## src/rtl/clock_pkg.sv

```systemverilog
// Shared definitions for the front-panel controller: panel states, field limits
// and buzzer source encodings.
package clock_pkg;

   typedef enum logic [2:0] {
      ST_RUN       = 3'd0,
      ST_TIME_HR   = 3'd1,
      ST_TIME_MIN  = 3'd2,
      ST_ALARM_HR  = 3'd3,
      ST_ALARM_MIN = 3'd4,
      ST_TIMER     = 3'd5,
      ST_FORMAT    = 3'd6
   } panel_state_t;

   localparam logic [5:0] HR_MAX  = 6'd23;
   localparam logic [5:0] MIN_MAX = 6'd59;
   localparam logic [3:0] TMR_MIN = 4'd1;
   localparam logic [3:0] TMR_MAX = 4'd15;

   localparam logic [1:0] BUZZ_NONE  = 2'b00;
   localparam logic [1:0] BUZZ_ALARM = 2'b01;
   localparam logic [1:0] BUZZ_TIMER = 2'b10;

   // Increment a 6-bit time field, rolling over to zero past its maximum.
   function automatic logic [5:0] wrap_inc6(input logic [5:0] value, input logic [5:0] max);
      return (value == max) ? 6'd0 : value + 6'd1;
   endfunction

endpackage

```

## src/rtl/buzzer_arbiter.sv

```systemverilog
// Merges the alarm and timer buzzer levels into one speaker drive, with
// per-source mutes that a button press sets while the speaker is sounding.
module buzzer_arbiter
   import clock_pkg::*;
(
   input  logic       clk,
   input  logic       reset,
   input  logic       alarm_buzzer,
   input  logic       timer_buzzer,
   input  logic       any_press,
   output logic       buzzer,
   output logic [1:0] buzz_src,
   output logic       press_consumed
);

   logic       alarm_mute;
   logic       timer_mute;
   logic       alarm_mute_nxt;
   logic       timer_mute_nxt;
   logic [1:0] src_nxt;

   // A mute only survives while its source stays asserted, so a later rise sounds again.
   always_comb begin
      press_consumed = any_press & buzzer;
      alarm_mute_nxt = alarm_buzzer & (alarm_mute | (press_consumed & (buzz_src == BUZZ_ALARM)));
      timer_mute_nxt = timer_buzzer & (timer_mute | (press_consumed & (buzz_src == BUZZ_TIMER)));
      src_nxt        = BUZZ_NONE;
      if (alarm_buzzer && !alarm_mute_nxt)
         src_nxt = BUZZ_ALARM;
      else if (timer_buzzer && !timer_mute_nxt)
         src_nxt = BUZZ_TIMER;
   end

   always_ff @(posedge clk or posedge reset) begin
      if (reset) begin
         alarm_mute <= 1'b0;
         timer_mute <= 1'b0;
         buzz_src   <= BUZZ_NONE;
         buzzer     <= 1'b0;
      end else begin
         alarm_mute <= alarm_mute_nxt;
         timer_mute <= timer_mute_nxt;
         buzz_src   <= src_nxt;
         buzzer     <= (src_nxt != BUZZ_NONE);
      end
   end

endmodule

```

## src/rtl/clock_panel_ctrl.sv

```systemverilog
// Front-panel controller: turns three button pulses into time-adjust strobes and
// staged/committed alarm, timer and display-format settings for digital_clock.
module clock_panel_ctrl
   import clock_pkg::*;
#(
   parameter int IDLE_TIMEOUT   = 30,
   parameter int ALARM_HR_INIT  = 12,
   parameter int ALARM_MIN_INIT = 1,
   parameter int TIMER_INIT     = 1
) (
   input  logic       clk,
   input  logic       reset,
   input  logic       btn_mode,
   input  logic       btn_next,
   input  logic       btn_inc,
   input  logic       alarm_buzzer,
   input  logic       timer_buzzer,
   output logic       AM_mode,
   output logic       add_hour,
   output logic       add_minute,
   output logic       set_alarm,
   output logic [5:0] alarm_hr,
   output logic [5:0] alarm_min,
   output logic       set_timer,
   output logic [3:0] timer_minutes,
   output logic       buzzer,
   output logic [1:0] buzz_src,
   output logic [2:0] panel_state
);

   localparam int              CNT_W    = $clog2(IDLE_TIMEOUT + 1);
   localparam logic [CNT_W-1:0] IDLE_MAX = CNT_W'(IDLE_TIMEOUT);

   panel_state_t     state;
   logic [5:0]       stage_hr;
   logic [5:0]       stage_min;
   logic [3:0]       stage_tmr;
   logic [CNT_W-1:0] idle_cnt;
   logic             any_press;
   logic             press_consumed;
   logic             mode_p;
   logic             next_p;
   logic             inc_p;

   // A press that silences the speaker is swallowed; otherwise mode beats next beats inc.
   assign any_press   = btn_mode | btn_next | btn_inc;
   assign mode_p      = btn_mode & ~press_consumed;
   assign next_p      = btn_next & ~btn_mode & ~press_consumed;
   assign inc_p       = btn_inc & ~btn_mode & ~btn_next & ~press_consumed;
   assign panel_state = state;

   buzzer_arbiter u_buzzer_arbiter (
      .clk            (clk),
      .reset          (reset),
      .alarm_buzzer   (alarm_buzzer),
      .timer_buzzer   (timer_buzzer),
      .any_press      (any_press),
      .buzzer         (buzzer),
      .buzz_src       (buzz_src),
      .press_consumed (press_consumed)
   );

   always_ff @(posedge clk or posedge reset) begin
      if (reset) begin
         state         <= ST_RUN;
         AM_mode       <= 1'b1;
         add_hour      <= 1'b0;
         add_minute    <= 1'b0;
         set_alarm     <= 1'b0;
         set_timer     <= 1'b0;
         alarm_hr      <= 6'(ALARM_HR_INIT);
         alarm_min     <= 6'(ALARM_MIN_INIT);
         timer_minutes <= 4'(TIMER_INIT);
         stage_hr      <= 6'(ALARM_HR_INIT);
         stage_min     <= 6'(ALARM_MIN_INIT);
         stage_tmr     <= 4'(TIMER_INIT);
         idle_cnt      <= '0;
      end else begin
         add_hour   <= 1'b0;
         add_minute <= 1'b0;
         set_alarm  <= 1'b0;
         set_timer  <= 1'b0;

         // The counter saturates at the timeout so the abort below fires exactly once.
         if (any_press || state == ST_RUN)
            idle_cnt <= '0;
         else if (idle_cnt != IDLE_MAX)
            idle_cnt <= idle_cnt + 1'b1;

         if (mode_p) begin
            case (state)
               ST_RUN: state <= ST_TIME_HR;
               ST_TIME_HR, ST_TIME_MIN: begin
                  stage_hr  <= alarm_hr;
                  stage_min <= alarm_min;
                  state     <= ST_ALARM_HR;
               end
               ST_ALARM_HR, ST_ALARM_MIN: begin
                  alarm_hr  <= stage_hr;
                  alarm_min <= stage_min;
                  set_alarm <= 1'b1;
                  stage_tmr <= timer_minutes;
                  state     <= ST_TIMER;
               end
               ST_TIMER: begin
                  timer_minutes <= stage_tmr;
                  set_timer     <= 1'b1;
                  state         <= ST_FORMAT;
               end
               default: state <= ST_RUN;
            endcase
         end else if (next_p) begin
            case (state)
               ST_TIME_HR:   state <= ST_TIME_MIN;
               ST_TIME_MIN:  state <= ST_TIME_HR;
               ST_ALARM_HR:  state <= ST_ALARM_MIN;
               ST_ALARM_MIN: state <= ST_ALARM_HR;
               default:      state <= state;
            endcase
         end else if (inc_p) begin
            case (state)
               ST_TIME_HR:   add_hour   <= 1'b1;
               ST_TIME_MIN:  add_minute <= 1'b1;
               ST_ALARM_HR:  stage_hr   <= wrap_inc6(stage_hr, HR_MAX);
               ST_ALARM_MIN: stage_min  <= wrap_inc6(stage_min, MIN_MAX);
               ST_TIMER:     stage_tmr  <= (stage_tmr == TMR_MAX) ? TMR_MIN : stage_tmr + 4'd1;
               ST_FORMAT:    AM_mode    <= ~AM_mode;
               default:      AM_mode    <= AM_mode;
            endcase
         end else if (!any_press && state != ST_RUN && idle_cnt == IDLE_MAX) begin
            state <= ST_RUN;
         end
      end
   end

endmodule
```

## config.mk

```make
export PLATFORM = asap7
export DESIGN_NAME = clock_panel_ctrl
export DESIGN_NICKNAME = d
export VERILOG_FILES = /design/src/rtl/clock_pkg.sv /design/src/rtl/buzzer_arbiter.sv /design/src/rtl/clock_panel_ctrl.sv
export SDC_FILE = /design/constraint.sdc
export NUM_CORES = 1
export LEC_CHECK = 0
export ABC_AREA = 1
export BUFFER_PORTS_ARGS = -buffer_cell BUFx2_ASAP7_75t_R
export CAP_MARGIN = 20
export CORE_MARGIN = 1
export CORE_UTILIZATION = 45
export CORNER = WC
export CTS_CLUSTER_DIAMETER = 15
export DETAILED_ROUTE_END_ITERATION = 6
export PLACE_DENSITY = 0.69
export REMOVE_ABC_BUFFERS = 1
export SYNTH_ARGS = -nofsm -noshare
export SYNTH_HDL_FRONTEND = slang
export SYNTH_SLANG_ARGS = --single-unit
```

## constraint.sdc

```tcl
# times in ps, capacitances in fF
create_clock -name clk -period 743 [get_ports clk]
set_input_delay 74.3 -clock clk [delete_from_list [all_inputs] [get_ports clk]]
set_output_delay 74.3 -clock clk [all_outputs]
set_load 1 [all_outputs]
```

==> results.txt <==
The tightest min-delay check is of the in2reg type. The first-pass GRT wire length came out at 1.22 mm. Once placement finished, the instance area stood at 50.7 um2. The total die area came out at 143 um2. Clock skew on the completed layout was measured at 10.6 ps.

The number of buffer cells added on primary ports came out at 33. The estimated wirelength of the detail-placed design is 536 um. The sum of routed wire length over all layers came out at 708 um. The power density normalized to cell area came out at 4920 nW/um2. The overall global routing resource usage is 0.0629.

The period utilization came out at 0.733. In this run the static leakage power is 466 nW. The via count of the routed design is 2872. The y dimension of the die came out at 12.0 um. The clock sink total is 50. The worst register-to-register path begins at u_buzzer_arbiter.buzzer$_DFF_PP0_. The number of different library cells used by synthesis comes to 29. Counting along the longest clock path gives a buffer depth of 2.

The cell that appears most often on the critical path is NAND2x1_ASAP7_75t_R. The largest stage delay on the critical path came out at 139 ps. The synthesized cell area is 44.8 um2. The maximum clock rate is 1840 MHz. The synthesis-stage register bit count came out at 50. The maximum VDD drop is 1.62 mV. The switching power total is 0.106 mW.

The worst relative slew slack came out at 0.363. The endpoint required time on the critical path came out at 802 ps. CTS built an H-tree with a depth of 2.

The first-iteration detailed-routing DRC count is 55. The instance count of the mapped netlist came out at 338. The signal on the critical path passes through NAND2x2 -> INVx2 -> NOR2x1 -> INVx1 -> OAI21x1 -> NAND2x1 -> NAND2x1 -> NAND2x1.

The async set-or-reset flop fraction in the synthesized netlist came out at 1.00. For hold timing, the worst endpoint is u_buzzer_arbiter.timer_mute$_DFF_PP0_. The via count of the first global-routing pass came out at 2701. The number of antenna diodes in the final layout is 0. The first detailed-routing pass took 4 iterations.

The most common flop cell mapped by yosys is DFFASRHQNx1_ASAP7_75t_R. The maximum fanout count along the critical path is 19. The initial core utilization came out at 0.464. The via count normalized by instance count is 5.84.

The routability-driven placement congestion ratio came out at 0.519. The share of total power dissipated in combinational logic is 0.462. In the final timing run, aggregate negative setup slack is 0 ps.

In the final layout, the share of cells above drive strength 1 is 0.186. The detailed-route DRC error count is 0. The hold path startpoint is timer_buzzer. The number of placement rows came out at 36. The count of maximum capacitance violations is 0. The slew at the pin closest to its max-slew limit is 204 ps.

The clock power share came out at 0.134. The tree is rooted in a BUFx2_ASAP7_75t_R. TritonCTS built the clock tree. The worst reg-to-reg setup slack is 199 ps. The capturing element type of the critical path is a flip-flop. The flow ran to the end, and the final reports show no timing, DRC or antenna violations. The register share of total power is 0.404. The routed length per placed instance came out at 1.44 um. The total internal power is 0.148 mW. STA classifies the critical path startpoint as a flip-flop.

The detail route stage leaves a number of antenna-violating nets equal to 0. Entering global routing, the biggest net connects 29 pins. The top-level port count came out at 34. The clock slew seen by the registers of the worst setup and hold paths is 73 ps.

The final count of hold timing violations came to 0. The cell area after layout came out at 51.6 um2. The clock latency on the worst-skew pair is 87 ps. After global routing the overflow that remains totals 0. The count of final max-slew check failures was 0. The total chip power is 0.254 mW.

The average size of a mapped cell came out at 0.133 um2. In this run, post-CTS repair resized a total of 0 instances. The switching power as a share of total power is 0.416.

The number of setup violations in the final report is 0. Along the worst hold path, the cell count comes to 3. Setup repair after global routing left no endpoint under its margin. The arrival time of data at the critical path endpoint came out at 603 ps. For this run, the register share of the synthesized area comes to 0.423. The relative area change from synthesis to final layout came out at 15.1%.

The total core area is 96.6 um2. TritonCTS created 5 clock buffers. The standard cell with the maximum stage delay on the critical path is DFFASRHQNx1_ASAP7_75t_R. The critical setup path kind is reg2reg. The count of warnings emitted by yosys came out at 1.

The final net count is 426. The clock period could shrink to 544 ps. The worst register-to-register path ends at stage_min[1]$_DFFE_PP0P_. From left edge to right edge, the die measures 12.0 um. Measured in cells, the most critical reg-to-reg path has a length of 8.
[layout by cell type (no fill, tap or decap), drive strengths merged]
master | Yosys | layout
INV | 67 | 68
DFFASRHQN | 50 | 50
TIEHI | 1 | 50
NOR2 | 48 | 48
NAND2 | 46 | 46
BUF | 12 | 44
OAI21 | 26 | 26
AO21 | 23 | 23
AOI21 | 17 | 17
NAND3 | 8 | 8
AND3 | 8 | 8
OA21 | 8 | 8
XOR2 | 8 | 8
NOR3 | 4 | 4
AND2 | 4 | 4
XNOR2 | 2 | 2
AOI22 | 2 | 2
OR2 | 1 | 1
OAI22 | 1 | 1
AO31 | 1 | 1
OA211 | 1 | 1
[what timing repair did]
item | in CTS | in global routing
setup buffers | 0 | 0
endpoints found under the hold margin | 0 | 1
hold buffers | 0 | 1
[layer usage]
| metal | GRT usage | wire (um) |
|---|---|---|
| M7 | 0 | 0 |
| M6 | 0 | 0 |
| M5 | 0.0180 | 22 |
| M4 | 0.0171 | 52 |
| M3 | 0.123 | 343 |
| M2 | 0.150 | 290 |
[cell usage after synthesis, types with 2 or more instances]
cell                      n  area share
AOI22x1_ASAP7_75t_R       2      0.0065
AND2x2_ASAP7_75t_R        4      0.0078
XOR2x2_ASAP7_75t_R        8       0.029
DFFASRHQNx1_ASAP7_75t_R  50        0.42
INVx2_ASAP7_75t_R         2      0.0026
AO21x1_ASAP7_75t_R       23       0.045
OA21x2_ASAP7_75t_R        8       0.018
NAND2x1_ASAP7_75t_R      44       0.086
NAND3x1_ASAP7_75t_R       8       0.029
INVx1_ASAP7_75t_R        63       0.062
AND3x1_ASAP7_75t_R        8       0.016
OAI21x1_ASAP7_75t_R      26       0.068
AOI21x1_ASAP7_75t_R      17       0.044
NAND2x2_ASAP7_75t_R       2      0.0065
BUFx2_ASAP7_75t_R         7       0.011
BUFx3_ASAP7_75t_R         3      0.0059
NOR2x1_ASAP7_75t_R       47       0.092
NOR3x1_ASAP7_75t_R        4       0.014
XNOR2x2_ASAP7_75t_R       2      0.0072
[kinds of logic (layout without fill, tap and decap cells)]
family                    after synthesis  count (layout)  synth area share
and+or+nand+nor                       119             119             0.256
xor gates and xnor gates               10              10            0.0358
DFF                                    50              50             0.423
buffers and inverters                  79             112            0.0915
other                                   1              50          0.000977
AOI/OAI and AO/OA                      79              79             0.193
[cell type report]
cell class                      instances  area [um2]
Sequential cell                        50        19.0
Inverter                               67        3.08
Fill cell                             543        45.0
Tie cell                               50        2.19
Clock inverter                          1      0.0875
Timing Repair Buffer                   37        2.71
Multi-Input combinational cell        208        21.7
Clock buffer                            7       0.744
Tap cell                               72        2.10
[power groups by stage]
stage / registers, mW / logic [mW] / clock network (mW)
3_3_place_gp: 0.104 / 0.117 / 0
4_1_cts: 0.103 / 0.118 / 0.0347
3_5_place_dp: 0.104 / 0.118 / 0
6_report: 0.102 / 0.117 / 0.0341
2_1_floorplan: 0.102 / 0.0971 / 0
5_1_grt: 0.105 / 0.125 / 0.0365
[worst max path at each step]
stage                     cells after the start                  endpoint  slack (ps)                         startpoint
after global routing                          8  stage_min[1]$_DFFE_PP0P_         169  u_buzzer_arbiter.buzzer$_DFF_PP0_
after CTS                                     8  stage_min[1]$_DFFE_PP0P_         198  u_buzzer_arbiter.buzzer$_DFF_PP0_
after detailed placement                      8  stage_min[1]$_DFFE_PP0P_         212  u_buzzer_arbiter.buzzer$_DFF_PP0_
after global placement                        8  stage_min[2]$_DFFE_PP0P_         225  u_buzzer_arbiter.buzzer$_DFF_PP0_
final                                         8  stage_min[1]$_DFFE_PP0P_         199  u_buzzer_arbiter.buzzer$_DFF_PP0_
after floorplan                               5  stage_tmr[0]$_DFFE_PP1P_         163  u_buzzer_arbiter.buzzer$_DFF_PP0_
[flip-flops by register name, indices dropped and copies added, names as in the netlist]
register and cells:
stage_hr 6, add_hour 1, set_alarm 1, u_buzzer_arbiter.buzzer 1, alarm_hr 6, stage_min 6, AM_mode 1, u_buzzer_arbiter.alarm_mute 1
idle_cnt 5, add_minute 1, panel_state 3, u_buzzer_arbiter.buzz_src 2, stage_tmr 4, set_timer 1, alarm_min 6, timer_minutes 4
u_buzzer_arbiter.timer_mute 1
[critical path, delay by kind of cell (launching register included)]
kind | cells | cell delay, ps
compound gates | 1 | 29
buf+inv | 2 | 117
flops | 1 | 139
simple gates | 5 | 225
[stage by stage]
| step | cells | setup slack (ps) | util | hold WS [ps] |
|---|---|---|---|---|
| 6_report | 492 | 199 | 0.534 | 7.12 |
| 5_1_grt | 492 | 169 | 0.534 | 1.95 |
| 4_1_cts | 491 | 198 | 0.533 | 0.159 |
| 3_5_place_dp | 483 | 212 | 0.524 | 97.4 |
| 3_3_place_gp | 483 | 225 | 0.524 | 95.3 |
| 2_1_floorplan | 375 | 163 | - | 79.2 |
(Power assumes the default switching activity.)
